--- src/rtl/ps2_kb_frontend_if.sv ---
// PS/2 pins plus the FWFT pop port between the keyboard front end and its consumer.
// slave is the front end's view; master is the driving/consuming side.
interface ps2_kb_frontend_if;
    logic       ps2d;
    logic       ps2c;
    logic       rd_fifo;
    logic [8:0] rd_data;
    logic       fifo_empty;
    logic       frame_err;
    logic       overflow;

    modport slave (
        input  ps2d, ps2c, rd_fifo,
        output rd_data, fifo_empty, frame_err, overflow
    );

    modport master (
        output ps2d, ps2c, rd_fifo,
        input  rd_data, fifo_empty, frame_err, overflow
    );
endinterface

--- src/rtl/ps2_kb_frontend.sv ---
// PS/2 keyboard receiver: sync, deglitch, deframe, drop break codes, queue {shift, make code}.
// Entry visible 1 cycle after rx_done; a full FIFO drops new make codes and pulses overflow.
module ps2_kb_frontend #(
    parameter int FIFO_ADDR_W = 2,
    parameter int FILTER_LEN  = 8,
    parameter int TIMEOUT_CYC = 50000
) (
    input  logic               clk,
    input  logic               rst_n,
    ps2_kb_frontend_if.slave   bus
);
    localparam int DEPTH = 1 << FIFO_ADDR_W;
    localparam int FLT_W = (FILTER_LEN > 1) ? $clog2(FILTER_LEN) : 1;
    localparam int TMO_W = $clog2(TIMEOUT_CYC + 1);
    localparam logic [FLT_W-1:0] FLT_LAST = FLT_W'(FILTER_LEN - 1);
    localparam logic [TMO_W-1:0] TMO_LAST = TMO_W'(TIMEOUT_CYC - 1);

    localparam logic [1:0] S_IDLE   = 2'd0;
    localparam logic [1:0] S_DATA   = 2'd1;
    localparam logic [1:0] S_PARITY = 2'd2;
    localparam logic [1:0] S_STOP   = 2'd3;

    logic             r_c_s1, r_c_s2, r_d_s1, r_d_s2;
    logic             r_c_flt, r_fall;
    logic [FLT_W-1:0] r_flt_cnt;

    always_ff @(posedge clk or negedge rst_n) begin
        if (!rst_n) begin
            r_c_s1 <= 1'b0;
            r_c_s2 <= 1'b0;
            r_d_s1 <= 1'b0;
            r_d_s2 <= 1'b0;
        end else begin
            r_c_s1 <= bus.ps2c;
            r_c_s2 <= r_c_s1;
            r_d_s1 <= bus.ps2d;
            r_d_s2 <= r_d_s1;
        end
    end

    // Counter tracks how long the synchronised clock has disagreed with the filtered one.
    always_ff @(posedge clk or negedge rst_n) begin
        if (!rst_n) begin
            r_c_flt   <= 1'b0;
            r_flt_cnt <= '0;
            r_fall    <= 1'b0;
        end else begin
            r_fall <= 1'b0;
            if (r_c_s2 == r_c_flt) begin
                r_flt_cnt <= '0;
            end else if (r_flt_cnt == FLT_LAST) begin
                r_c_flt   <= r_c_s2;
                r_flt_cnt <= '0;
                r_fall    <= ~r_c_s2;
            end else begin
                r_flt_cnt <= r_flt_cnt + 1'b1;
            end
        end
    end

    logic [1:0]       r_state;
    logic [2:0]       r_bitcnt;
    logic [7:0]       r_shreg;
    logic             r_par;
    logic [TMO_W-1:0] r_tmo;
    logic             r_rx_done;
    logic [7:0]       r_rx_byte;
    logic             r_frame_err;

    always_ff @(posedge clk or negedge rst_n) begin
        if (!rst_n) begin
            r_state     <= S_IDLE;
            r_bitcnt    <= '0;
            r_shreg     <= '0;
            r_par       <= 1'b0;
            r_tmo       <= '0;
            r_rx_done   <= 1'b0;
            r_rx_byte   <= '0;
            r_frame_err <= 1'b0;
        end else begin
            r_rx_done   <= 1'b0;
            r_frame_err <= 1'b0;
            if (r_state == S_IDLE || r_fall) r_tmo <= '0;
            else                             r_tmo <= r_tmo + 1'b1;

            if (r_state != S_IDLE && !r_fall && r_tmo == TMO_LAST) begin
                r_state <= S_IDLE;
            end else if (r_fall) begin
                case (r_state)
                    S_IDLE: begin
                        if (!r_d_s2) begin
                            r_state  <= S_DATA;
                            r_bitcnt <= '0;
                        end
                    end
                    S_DATA: begin
                        r_shreg  <= {r_d_s2, r_shreg[7:1]};
                        r_bitcnt <= r_bitcnt + 1'b1;
                        if (r_bitcnt == 3'd7) r_state <= S_PARITY;
                    end
                    S_PARITY: begin
                        r_par   <= r_d_s2;
                        r_state <= S_STOP;
                    end
                    default: begin
                        if (r_d_s2 && (^{r_shreg, r_par})) begin
                            r_rx_done <= 1'b1;
                            r_rx_byte <= r_shreg;
                        end else begin
                            r_frame_err <= 1'b1;
                        end
                        r_state <= S_IDLE;
                    end
                endcase
            end
        end
    end

    logic w_is_shift, w_is_f0, w_is_e0, w_push;
    logic r_brk, r_shift;

    assign w_is_shift = (r_rx_byte == 8'h12) || (r_rx_byte == 8'h59);
    assign w_is_f0    = (r_rx_byte == 8'hF0);
    assign w_is_e0    = (r_rx_byte == 8'hE0);
    assign w_push     = r_rx_done && !w_is_f0 && !w_is_e0 && !r_brk && !w_is_shift;

    // E0 prefixes fall through untouched so an extended make/break is handled by its last byte.
    always_ff @(posedge clk or negedge rst_n) begin
        if (!rst_n) begin
            r_brk   <= 1'b0;
            r_shift <= 1'b0;
        end else if (r_rx_done) begin
            if (w_is_f0) begin
                r_brk <= 1'b1;
            end else if (w_is_e0) begin
                r_brk <= r_brk;
            end else if (r_brk) begin
                if (w_is_shift) r_shift <= 1'b0;
                r_brk <= 1'b0;
            end else if (w_is_shift) begin
                r_shift <= 1'b1;
            end
        end
    end

    logic [8:0]             r_mem [DEPTH];
    logic [FIFO_ADDR_W:0]   r_wptr, r_rptr;
    logic                   r_ovf;
    logic                   w_empty, w_full, w_pop, w_wr;

    assign w_empty = (r_wptr == r_rptr);
    assign w_full  = (r_wptr[FIFO_ADDR_W] != r_rptr[FIFO_ADDR_W]) &&
                     (r_wptr[FIFO_ADDR_W-1:0] == r_rptr[FIFO_ADDR_W-1:0]);
    assign w_pop   = bus.rd_fifo && !w_empty;
    assign w_wr    = w_push && (!w_full || w_pop);

    always_ff @(posedge clk or negedge rst_n) begin
        if (!rst_n) begin
            for (int i = 0; i < DEPTH; i++) r_mem[i] <= '0;
            r_wptr <= '0;
            r_rptr <= '0;
            r_ovf  <= 1'b0;
        end else begin
            r_ovf <= w_push && w_full && !w_pop;
            if (w_wr) begin
                r_mem[r_wptr[FIFO_ADDR_W-1:0]] <= {r_shift, r_rx_byte};
                r_wptr <= r_wptr + 1'b1;
            end
            if (w_pop) r_rptr <= r_rptr + 1'b1;
        end
    end

    assign bus.rd_data    = r_mem[r_rptr[FIFO_ADDR_W-1:0]];
    assign bus.fifo_empty = w_empty;
    assign bus.frame_err  = r_frame_err;
    assign bus.overflow   = r_ovf;
endmodule

--- src/flat_wrapper.sv ---
// flat-port wrapper written by rule: the top's interface ports become plain ports
module ps2_kb_frontend_flat 
#(
    parameter int FIFO_ADDR_W = 2,
    parameter int FILTER_LEN  = 8,
    parameter int TIMEOUT_CYC = 50000
)
  (clk, rst_n, bus_ps2d, bus_ps2c, bus_rd_fifo, bus_rd_data, bus_fifo_empty, bus_frame_err, bus_overflow);
  ps2_kb_frontend_if bus_i ();
  input  logic clk;
  input  logic rst_n;
  input wire logic [$bits(bus_i.ps2d)-1:0] bus_ps2d;
  input wire logic [$bits(bus_i.ps2c)-1:0] bus_ps2c;
  input wire logic [$bits(bus_i.rd_fifo)-1:0] bus_rd_fifo;
  output wire logic [$bits(bus_i.rd_data)-1:0] bus_rd_data;
  output wire logic [$bits(bus_i.fifo_empty)-1:0] bus_fifo_empty;
  output wire logic [$bits(bus_i.frame_err)-1:0] bus_frame_err;
  output wire logic [$bits(bus_i.overflow)-1:0] bus_overflow;
  assign bus_i.ps2d = bus_ps2d;
  assign bus_i.ps2c = bus_ps2c;
  assign bus_i.rd_fifo = bus_rd_fifo;
  assign bus_rd_data = bus_i.rd_data;
  assign bus_fifo_empty = bus_i.fifo_empty;
  assign bus_frame_err = bus_i.frame_err;
  assign bus_overflow = bus_i.overflow;
  ps2_kb_frontend #(.FIFO_ADDR_W(FIFO_ADDR_W), .FILTER_LEN(FILTER_LEN), .TIMEOUT_CYC(TIMEOUT_CYC)) u_core (.clk(clk), .rst_n(rst_n), .bus(bus_i));
endmodule
--- config.mk ---
export PLATFORM = ihp-sg13g2
export DESIGN_NAME = ps2_kb_frontend_flat
export DESIGN_NICKNAME = d
export VERILOG_FILES = /design/src/rtl/ps2_kb_frontend_if.sv /design/src/rtl/ps2_kb_frontend.sv /design/src/flat_wrapper.sv
export SDC_FILE = /design/constraint.sdc
export NUM_CORES = 1
export LEC_CHECK = 0
export ABC_AREA = 1
export BUFFER_PORTS_ARGS = -buffer_cell sg13g2_buf_1
export CORE_UTILIZATION = 23
export DETAILED_ROUTE_END_ITERATION = 16
export GPL_TIMING_DRIVEN = 0
export MAX_ROUTING_LAYER = Metal4
export PLACE_DENSITY = 0.44
export SLEW_MARGIN = 25
export SYNTH_ARGS = -nofsm -noshare
export SYNTH_HDL_FRONTEND = slang
export SYNTH_SLANG_ARGS = --single-unit
--- constraint.sdc ---
create_clock -name clk -period 1.7 [get_ports clk]
set_input_delay 0 -clock clk [delete_from_list [all_inputs] [get_ports clk]]
set_output_delay 0 -clock clk [all_outputs]
set_load 0.05 [all_outputs]
Word-level counts from Yosys, hierarchy flattened:

Cells that the tools add are included.

* add/subtract/negate cells: 5
* magnitude comparators: 3
* eq/ne operators: 17
* muxes and demuxes: 31
* bitwise logic cells: 8
* reductions and logical operators: 38

Operators by type and width (count)
* 36-bit bitwise mux: 1
* 9-bit 2-to-1 mux: 3
* 9-bit binary-select mux with 2-bit select: 1
* 9-bit demux with 2-bit select: 1
* 16-bit by 1-bit adder with 16-bit output, second input constant: 1
* 16-bit == test, second input constant: 1
* 8-bit == test, second input constant: 2
* 16-bit 2-to-1 mux: 1
* 1-bit 2-to-1 mux: 15
* 1-bit logical AND: 13
* 3-bit by 1-bit adder with 3-bit output, second input constant: 4
* 4-bit AND reduction: 3
* 3-bit 2-to-1 mux: 3
* 3-bit AND reduction: 3
* 9-bit parity: 1
* 8-bit by 5-bit == test with 1-bit output, second input constant: 1
* 8-bit by 7-bit == test with 1-bit output, second input constant: 1
* 1-bit logical NOT: 8
* 2-bit 2-to-1 mux: 4
* 3-bit == test, second input constant: 2
* 3-bit greater-or-equal comparator, second input constant: 2
* 1-bit NOT: 6
* 2-bit NOT with 3-bit output: 2
* 2-bit one-hot mux with 3 select lines: 1
* other kinds (17): 22

* register bits after elaboration: 94
* word-level logic and storage cells: 126

Depth between registers and ports, before layout:

Gate-level depths: netlist (run 1).

* depth after elaboration: 8
* depth in mapped cells: 11

Worst setup path before layout (run 1):

No wires, ideal clock.

* kind: register -> register
* start point: register u_core.r_tmo[0]
* end point: register u_core.r_tmo[15]
* setup time: 120 ps
* arrival time: 1153 ps
* path slack: 427 ps
* cell stages (with the launch flop): 10
* path buffers: 0
* cells stage by stage: dfrbpq_1 > nand2_2 > nor3_2 > nand4_1 > nor3_2 > nand3_1 > nor3_2 > nand2_2 > nand2b_2 > nor2b_2

* word-level cells in the longest chain between the ends: 2

RTL lines
* from (decl): line ps2_kb_frontend.sv:65 `logic [TMO_W-1:0] r_tmo;`
* from (signal assigned): line ps2_kb_frontend.sv:84 `else r_tmo <= r_tmo + 1'b1;`
* 16-bit by 1-bit adder with 16-bit output: line ps2_kb_frontend.sv:84
* 16-bit 2-to-1 mux: line ps2_kb_frontend.sv:83 `if (r_state == S_IDLE || r_fall) r_tmo <= '0;`

No other way between the ends.
A chain may end at the register's enable or synchronous reset.

Worst setup path in the final report (run 1):

* start point: register u_core.r_rx_byte[6]
* end point: register u_core.r_mem[17] (netlist name)

* word-level cells in the longest chain between the ends: 7

RTL lines
* from (decl): line ps2_kb_frontend.sv:67 `logic [7:0] r_rx_byte;`
* from (signal assigned): line ps2_kb_frontend.sv:108 `r_rx_byte <= r_shreg;`
* 8-bit == test: line ps2_kb_frontend.sv:123 `assign w_is_f0 = (r_rx_byte == 8'hF0);`
* 1-bit logical NOT: line ps2_kb_frontend.sv:125 `assign w_push = r_rx_done && !w_is_f0 && !w_is_e0 && !r_brk && !w_is_shift;`
* 1-bit logical AND (3 in series): line ps2_kb_frontend.sv:125
* 1-bit logical AND *: line ps2_kb_frontend.sv:125
* 1-bit logical AND *: line ps2_kb_frontend.sv:155 `assign w_wr = w_push && (!w_full || w_pop);`
* to (signal, indexed assignment): line ps2_kb_frontend.sv:166 `r_mem[r_wptr[FIFO_ADDR_W-1:0]] <= {r_shift, r_rx_byte};`
* to (decl): line ps2_kb_frontend.sv:146 `logic [8:0] r_mem [DEPTH];`

Mark *: on every way between the ends. The rest lies on a longest branch, timed or not.

==> flow_summary.toml, run 1 <==
[cells_and_area]
nNetsFinal = 512
area_growth_pct = 16.5
fill_cells = 2178
postLayoutCellArea_um2 = 8700
antenna_cells = 0
layout-drive-gt1-share = 0.0986

[yosys]
synthCells = 435
synthMuxAreaShare = 0
synthDistinctLibCells = 23
synth_nets = 440
yosys.area_share.simple = 0.185
ys_warn_count = 1
ys_seq_area_frac = 0.617
netlist_area_um2 = 7470
synth-compound-area-share = 0.116
synth_seq_cells = 94
synth-xor-area-share = 0.0350
synth.avg_cell_area_um2 = 17.2
synth_comb_area_leader = "simple AND/OR/NAND/NOR gates"
synth_flop_cell = "dfrbpq_1"

[power_and_ir_drop]
pwr-share-clk = 0.401
p_int_w = 0.00444
swShare = 0.142
seqPwrFrac = 0.583
p_leak_nw = 1480
pwr-share-comb = 0.016
p_switching_w = 0.000733
irDropWorstVdd_mv = 7.60
power_density_nw_per_um2 = 595

[timing]
finalCritPeriodShare = 0.929
fin_crit_ns = 1.58
timing.hold.ws_ns = 0.0505
hold_viol = 0
relSlewSlack = 0.900
grt_setup_unrepaired = "false"
drv_slew = 0
clock.fmax_mhz = 633
timing.setup.tns_ns = 0
drv_fanout = 1
clock_skew_ns = 0.0121
finalSetupViolCount = 0
tightestPinTransition_ns = 0.251

[cts]
htreeDepth = 4
cts_buffer_depth = 2
cts_tree = "built"
cts_made_buffers = 17
clock_latency_ns = 0.30
cts_root_buffer = "buf_8"
cts_sinks = 94
clk_pin_slew_ns = 0.03

[global_route]
grt_pass1_wl_um = 20700
grt_max_degree = 17
grt_pass1_vias = 3287
track_usage = 0.0550
gr-total-overflow = 0
grt_antenna_before_repair = 0

[run_status]
violations = "fanout limit"
outcome = "finished, violations left"

[drt]
antenna_left = 0
via_per_inst = 6.16
drc_errors = 0
route.vias.total = 3125
wl_metal4_um = 187
firstDrtPassIters = 4
route.metal3.wl_um = 5980
drt_iter0_drc = 127
drt-wirelength-per-cell_um = 25.8
metal2Wirelength_um = 6910
wl_um = 13100

[floorplanning]
start_util = 0.234
die_x_um = 215
die_y_um = 215
pin_count = 17
die_area_um2 = 46300
fp-row-count = 47
core_um2 = 31900
taps = 0

[setup_path]
worst-path-buf-inv = 4
endpoint_kind = "flop"
arrival_ns = 1.75
path_class = "reg2reg"
worstPathMaxFanout = 8
worstSetupStartpoint = "u_core.r_rx_byte[6]"
cp_top_family = "simple AND/OR/NAND/NOR gates"
path_cells = "inv_2, nor2_1, nand4_1, nand3_1, nor2_1, nand2_2, nor3_2, buf_4, buf_2, buf_2, nor2_1, a21oi_1"
cpMaxStageDelayCell = "dfrbpq_1"
r2r-start = "u_core.r_rx_byte[6]"
critPathLaunchType = "flop"
critPathRequiredTime_ns = 1.87
cpMostUsedCell = "nor2_1"
slowest_delay_ns = 0.19

[run]
cap_violations = 0

[placement]
place_hpwl_um = 9960
placed_area_um2 = 7820
portBuffers = 16
gp_congestion = 0.550

[min_path]
hp-class = "in2async"
## power by group through the flow
stage | Sequential [W] | Clock, W | Combinational (W)
after floorplan | 0.00305 | 0 | 0.0000329
after global placement | 0.00306 | 0 | 0.0000694
after detailed placement | 0.00305 | 0 | 0.0000804
after CTS | 0.00302 | 0.00212 | 0.0000851
after global routing | 0.00302 | 0.00219 | 0.0000940
final | 0.00302 | 0.00207 | 0.0000830
## state kept, by name (all words and copies together) (netlist names), 2 cells and up
signal	cells
u_core.r_flt_cnt	3
u_core.r_rx_byte	8
u_core.r_shreg	8
u_core.r_tmo	16
u_core.r_state	2
u_core.r_mem	36
u_core.r_bitcnt	3
u_core.r_rptr	3
u_core.r_wptr	3
## cell usage after synthesis (all sizes together), types with 5 or more instances
master,count,area [um2]
a21oi,24,218
dfrbpq,94,4600
nor3,23,245
xor2,5,72.6
buf,9,70.8
nand3,8,72.6
a22oi,11,119
nor2,50,363
o21ai,58,526
inv,52,285
xnor2,13,189
nand2,75,559
## timing repair
action	in CTS	in global routing
endpoints found under the hold margin	5	0
gates resized for setup	10	12
hold buffers	3	0
pin swaps	1	3
setup buffers	0	2
setup endpoints to repair	33	37
gates cloned	0	0
## cell families after synthesis
kind of cell / Yosys count
AO/OA/AOI/OAI: 93
XOR/XNOR: 18
buffers and inverters: 61
flip-flops: 94
AND/OR/NAND/NOR: 169
## stage by stage
step                      setup WS, ns  instances  total power (W)   util
after CTS                      0.00319        505          0.00523  0.271
after detailed placement        -0.140        483          0.00313  0.245
final                            0.120        507          0.00518  0.273
after global placement          -0.875        451          0.00313  0.238
after floorplan                  0.427        435          0.00308      -
after global routing           0.00116        507          0.00531  0.273
## routing by layer
layer   up-vias  share of wire  GRT usage
Metal5        -              0          -
Metal4        0          0.014          0
Metal3       27           0.46     0.0676
Metal2     1452           0.53     0.0942
Metal1     1646              -          -
## final timing paths
| kind | to | slack, ns | depth (start not counted) |
|---|---|---|---|
| worst max-delay path | u_core.r_mem[17] | 0.12 | 12 |
| worst min-delay path | u_core.r_shreg[7] | 0.05 | 2 |
| max in group asynchronous | u_core.r_flt_cnt[0] | 1.09 | 4 |
| worst min register to register | u_core.r_d_s2 | 0.19 | 0 |
| min in group clk | u_core.r_d_s1 | 0.16 | 2 |
| worst max register to register | u_core.r_mem[17] | 0.12 | 12 |
## cells in the final DEF (no fill, tap or decap), drive strengths merged, types with 2 or more instances in the layout
cell         Yosys  routed
o21ai           58      58
buf              9      76
dlygate4sd3      0       3
xnor2           13      13
and2             2       2
nor2b            4       4
nor3            23      23
nor2            50      50
a21oi           24      24
nand4            4       4
nand3            8       8
inv             52      54
a22oi           11      11
dfrbpq          94      94
nand2           75      75
xor2             5       5
## worst register-to-register path: stages, from the launching register on
cell	delay, ns
dfrbpq_1	0.19
inv_2	0.07
nor2_1	0.06
nand4_1	0.08
nand3_1	0.12
nor2_1	0.10
nand2_2	0.11
nor3_2	0.18
buf_4	0.18
buf_2	0.11
buf_2	0.15
nor2_1	0.06
a21oi_1	0.06
## final cells by class
| cell class | instances | area, um2 | area share |
|---|---|---|---|
| Clock buffer | 17 | 749 | 0.0861 |
| Multi-Input combinational cell | 280 | 2520 | 0.289 |
| Sequential cell | 94 | 4610 | 0.529 |
| Inverter | 52 | 285 | 0.0327 |
| Timing Repair Buffer | 53 | 463 | 0.0532 |
| Clock inverter | 2 | 10.9 | 0.00125 |
| Buffer | 9 | 72.6 | 0.00834 |
Power figures use the tool's default switching activity.
==> inputs of run 2 (changes only) <==
CORE_MARGIN = 20   (was default)
==> flow_summary.toml, run 2 (synthesis gave the netlist of run 1 again) <==
[cts]
cts_tree = "built"
cts_buffer_depth = 2
htreeDepth = 4
cts_root_buffer = "buf_8"
cts_sinks = 94
cts_made_buffers = 17
clock_latency_ns = 0.30
clk_pin_slew_ns = 0.03

[setup_path]
cpMaxStageDelayCell = "dfrbpq_1"
worstPathMaxFanout = 8
endpoint_kind = "primary output"
critPathRequiredTime_ns = 1.70
worst-path-buf-inv = 5
cp_top_family = "buffers and inverters"
arrival_ns = 1.56
slowest_delay_ns = 0.24
critPathLaunchType = "flop"
path_class = "reg2out"
reg2reg_depth = 12
cpMostUsedCell = "buf_1"
crit_cells = 7
path_cells = "inv_1, buf_1, buf_1, buf_2, o21ai_1, nand2_1, buf_1"

[placement]
dp_slack_ns = -0.186
place_hpwl_um = 10100
portBuffers = 16
place_inst = 484
placed_area_um2 = 7820
gp_congestion = 0.567

[power_and_ir_drop]
pwr-share-comb = 0.016
power_density_nw_per_um2 = 595
p_int_w = 0.00444
seqPwrFrac = 0.583
irDropWorstVdd_mv = 8.73
swShare = 0.142
pwr-share-clk = 0.401
p_switching_w = 0.000735
p_leak_nw = 1450

[cells_and_area]
final_util = 0.278
final_common_cell = "dfrbpq_1"
layout_common_cells = "94 x dfrbpq_1, 70 x nand2_1, 58 x o21ai_1"
postLayoutCellArea_um2 = 8710
largest_reg_flops = 36
nNetsFinal = 514
area_growth_pct = 16.6
top_regs = "u_core.r_mem x36, u_core.r_tmo x16"
top_register = "u_core.r_mem"
final_cells = 509
antenna_cells = 0
layout-drive-gt1-share = 0.0982

[drt]
wl_metal4_um = 165
drt_iter0_drc = 138
drt-wirelength-per-cell_um = 26.0
antenna_left = 0
route.vias.total = 3103
route.metal3.wl_um = 5770
drc_errors = 0
metal2Wirelength_um = 7310
firstDrtPassIters = 4
wl_um = 13300
via_per_inst = 6.10

[timing]
fin_ws_ns = 0.142
drv_fanout = 1
clock.fmax_mhz = 642
clock_skew_ns = 0.0108
finalSetupViolCount = 0
fin_crit_ns = 1.56
timing.hold.ws_ns = 0.158
tightestPinTransition_ns = 0.261
relSlewSlack = 0.896
drv_slew = 0
hold_viol = 0
finalCritPeriodShare = 0.916

[floorplanning]
core_um2 = 31300
start_util = 0.239
die_area_um2 = 48500
die_y_um = 220
fp-row-count = 46
pin_count = 17
die_x_um = 220
taps = 0

[global_route]
grt_pass1_wl_um = 21000
track_usage = 0.0531
grtUsagemetal2 = 0.0977
gr-total-overflow = 0
use_metal4 = 0
grt_pass1_vias = 3271
grt_antenna_before_repair = 0
gr-usage-metal3 = 0.0597
grt_max_degree = 17
grt-busiest-layer = "Metal2"

[run_status]
violations = "fanout limit"
outcome = "finished, violations left"

[run]
cap_violations = 0

[min_path]
hp-class = "in2async"
-- run 2: changes by cell type in the layout (fill, tap and decap cells not counted), sizes merged --
cell / change
buf: +2
-- run 2: tightest hold or removal path, stage by stage --
cell	delay, ns
buf_1	0.05
buf_1	0.13
buf_1	0.15
-- run 2: through the flow --
stage,TNS [ns],total power (W)
after detailed placement,-2.08,0.00313
after global placement,-79.75,0.00313
after global routing,-0.00211,0.00531
after floorplan,0,0.00308
final,0,0.00518
after CTS,0,0.00522
-- run 2: timing repair --
action / in CTS / in global routing
endpoints found under the setup margin: 24 / 37
endpoints found under the hold margin: 6 / 0
hold buffers: 3 / 0
pin swaps: 2 / 0
setup buffers: 2 / 1
resized for setup: 8 / 12
-- run 2: final timing paths --
path	slack, ns	startpoint	endpoint
worst min-delay path	0.16	rst_n	u_core.r_state[0]
min in group clk	0.16	bus_ps2d	u_core.r_d_s1
worst min register to register	0.19	u_core.r_c_s1	u_core.r_c_s2
worst max register to register	0.15	u_core.r_rx_byte[6]	u_core.r_wptr[2]
max in group asynchronous	0.91	rst_n	u_core.r_mem[25]
worst max-delay path	0.14	u_core.r_rptr[0]	bus_rd_data[3]
-- run 2: final cells by class --
| type | count | area [um2] |
|---|---|---|
| timing repair buffer | 55 | 468 |
| multi-input combinational | 280 | 2520 |
| sequential | 94 | 4600 |
| inverter | 52 | 285 |
| clock inverter | 2 | 10.9 |
| fill | 2120 | 22600 |
| buffer | 9 | 72.6 |
| clock buffer | 17 | 749 |
-- run 2: metal layers --
layer / vias to the layer above / share of wire
Metal5: - / 0
Metal4: 0 / 0.012
Metal3: 33 / 0.44
Metal2: 1426 / 0.55
Metal1: 1644 / -
-- run 2: power by group through the flow --
stage / Combinational, W / Clock (W) / Sequential, W
global placement: 0.0000691 / 0 / 0.00306
global route: 0.0000980 / 0.00219 / 0.00302
floorplan: 0.0000329 / 0 / 0.00305
detailed placement: 0.0000835 / 0 / 0.00305
CTS: 0.0000879 / 0.00211 / 0.00302
finish: 0.0000853 / 0.00208 / 0.00302
==> inputs of run 3 (changes only) <==
REMOVE_ABC_BUFFERS = 1   (was default)
==> flow_summary.toml, run 3 (synthesis gave the netlist of run 1 again) <==
[cts]
cts_made_buffers = 17
cts_tree = "built"
cts_sinks = 94
cts_buffer_depth = 2
cts_root_buffer = "buf_8"
htreeDepth = 4
clock_latency_ns = 0.29
clk_pin_slew_ns = 0.03

[drt]
route.vias.total = 2969
wl_um = 12800
drc_errors = 0
firstDrtPassIters = 4
drt-wirelength-per-cell_um = 25.3
via_per_inst = 5.89
drt_iter0_drc = 57
antenna_left = 0

[cells_and_area]
largest_reg_flops = 36
top_register = "u_core.r_mem"
area_growth_pct = 15.5
antenna_cells = 0
top_regs = "u_core.r_mem x36, u_core.r_tmo x16"
register_area_um2 = 4600
nNetsFinal = 509
fill_cells = 2118
final_cells = 504
layout_common_cells = "94 x dfrbpq_1, 70 x nand2_1, 58 x o21ai_1"
layout-drive-gt1-share = 0.0694
multi_input_area_um2 = 2520
final_common_cell = "dfrbpq_1"
postLayoutCellArea_um2 = 8630

[timing]
clock.fmax_mhz = 637
fin_crit_ns = 1.57
finalCritPeriodShare = 0.923
clock_skew_ns = 0.00647
finalSetupViolCount = 0
tightestPinTransition_ns = 0.245
drv_slew = 0
grt_setup_unrepaired = "false"
fin_ws_ns = 0.131
relSlewSlack = 0.902
hold_viol = 0
drv_fanout = 1

[placement]
place_hpwl_um = 9570
portBuffers = 16
gp_congestion = 0.563
place_inst = 482
placed_area_um2 = 7800
dp_slack_ns = -0.0808

[floorplanning]
die_y_um = 220
core_um2 = 31300
pin_count = 17
fp-row-count = 46
start_util = 0.239
die_area_um2 = 48500
taps = 0
die_x_um = 220

[setup_path]
slowest_delay_ns = 0.19
endpoint_kind = "flop"
cp_top_family = "simple AND/OR/NAND/NOR gates"
path_class = "reg2reg"
critPathLaunchType = "flop"
reg2reg_depth = 12
cpMostUsedCell = "nand2_1"
worst-path-buf-inv = 3
worstPathMaxFanout = 8
crit_cells = 12
arrival_ns = 1.74
critPathRequiredTime_ns = 1.87
path_cells = "buf_2, xnor2_1, nand2_1, nor2_1, nand2_1, nand2_2, nor2b_2, nand2_2, buf_2, buf_1, nand2_1, o21ai_1"
cpMaxStageDelayCell = "dfrbpq_1"

[run_status]
violations = "fanout limit"
outcome = "finished, violations left"

[global_route]
grt_pass1_wl_um = 20400
grt_pass1_vias = 3211
track_usage = 0.0517
grt_antenna_before_repair = 0
gr-total-overflow = 0
grt_max_degree = 17

[min_path]
hp-class = "in2reg"
hold_depth = 2

[power_and_ir_drop]
irDropWorstVdd_mv = 7.66
p_leak_nw = 1450
power_density_nw_per_um2 = 599

[run]
cap_violations = 0
run 3: timing repair:
| action | 4_1_cts | 5_1_grt |
|---|---|---|
| resized for setup | 1 | 4 |
| setup buffers | 0 | 0 |
| setup endpoints to repair | 6 | 6 |
| hold endpoints to repair | 6 | 0 |
| pin swaps | 0 | 0 |
| hold buffers | 3 | 0 |
run 3: worst reg2reg max path: stages (launching register included):
cell      delay, ns
dfrbpq_1       0.19
buf_2          0.16
xnor2_1        0.12
nand2_1        0.13
nor2_1         0.08
nand2_1        0.11
nand2_2        0.10
nor2b_2        0.07
nand2_2        0.06
buf_2          0.16
buf_1          0.16
nand2_1        0.07
o21ai_1        0.04
run 3: final cells by class:
type | count | share of cell area
clock buffer | 17 | 0.0869
timing repair buffer | 59 | 0.0534
inverter | 52 | 0.0330
sequential | 94 | 0.534
clock inverter | 2 | 0.00126
multi-input combinational | 280 | 0.292
run 3: through the flow:
stage / util / power [W] / hold slack [ns] / setup TNS, ns
2_1_floorplan: - / 0.00308 / 0.0322 / 0
3_5_place_dp: 0.249 / 0.00313 / 0.0840 / -0.166
4_1_cts: 0.275 / 0.00522 / 0.140 / 0
5_1_grt: 0.276 / 0.00531 / 0.134 / 0
6_report: 0.276 / 0.00517 / 0.160 / 0
3_3_place_gp: 0.240 / 0.00313 / 0.0854 / -79.66
run 3: report_power, final:
| group | internal (W) | switching (W) |
|---|---|---|
| logic | 0.0000282 | 0.0000559 |
| clock network | 0.00141 | 0.000650 |
| registers | 0.00301 | 0.0000145 |
run 3: final timing paths:
kind	start	to	slack, ns
setup / recovery	u_core.r_rptr[1]	u_core.r_mem[0]	0.13
hold / removal	bus_ps2c	u_core.r_c_s1	0.16
setup reg to reg	u_core.r_rptr[1]	u_core.r_mem[0]	0.13
hold reg to reg	u_core.r_d_s1	u_core.r_d_s2	0.19
max in group asynchronous	rst_n	u_core.r_state[0]	1.11
min in group asynchronous	rst_n	u_core.r_flt_cnt[1]	0.28
run 3: per-layer routing:
metal / vias up / wire length, um / track usage
Metal5: - / 0 / -
Metal4: 0 / 122 / 0
Metal3: 20 / 5710 / 0.0621
Metal2: 1309 / 6940 / 0.0900
Metal1: 1640 / - / -
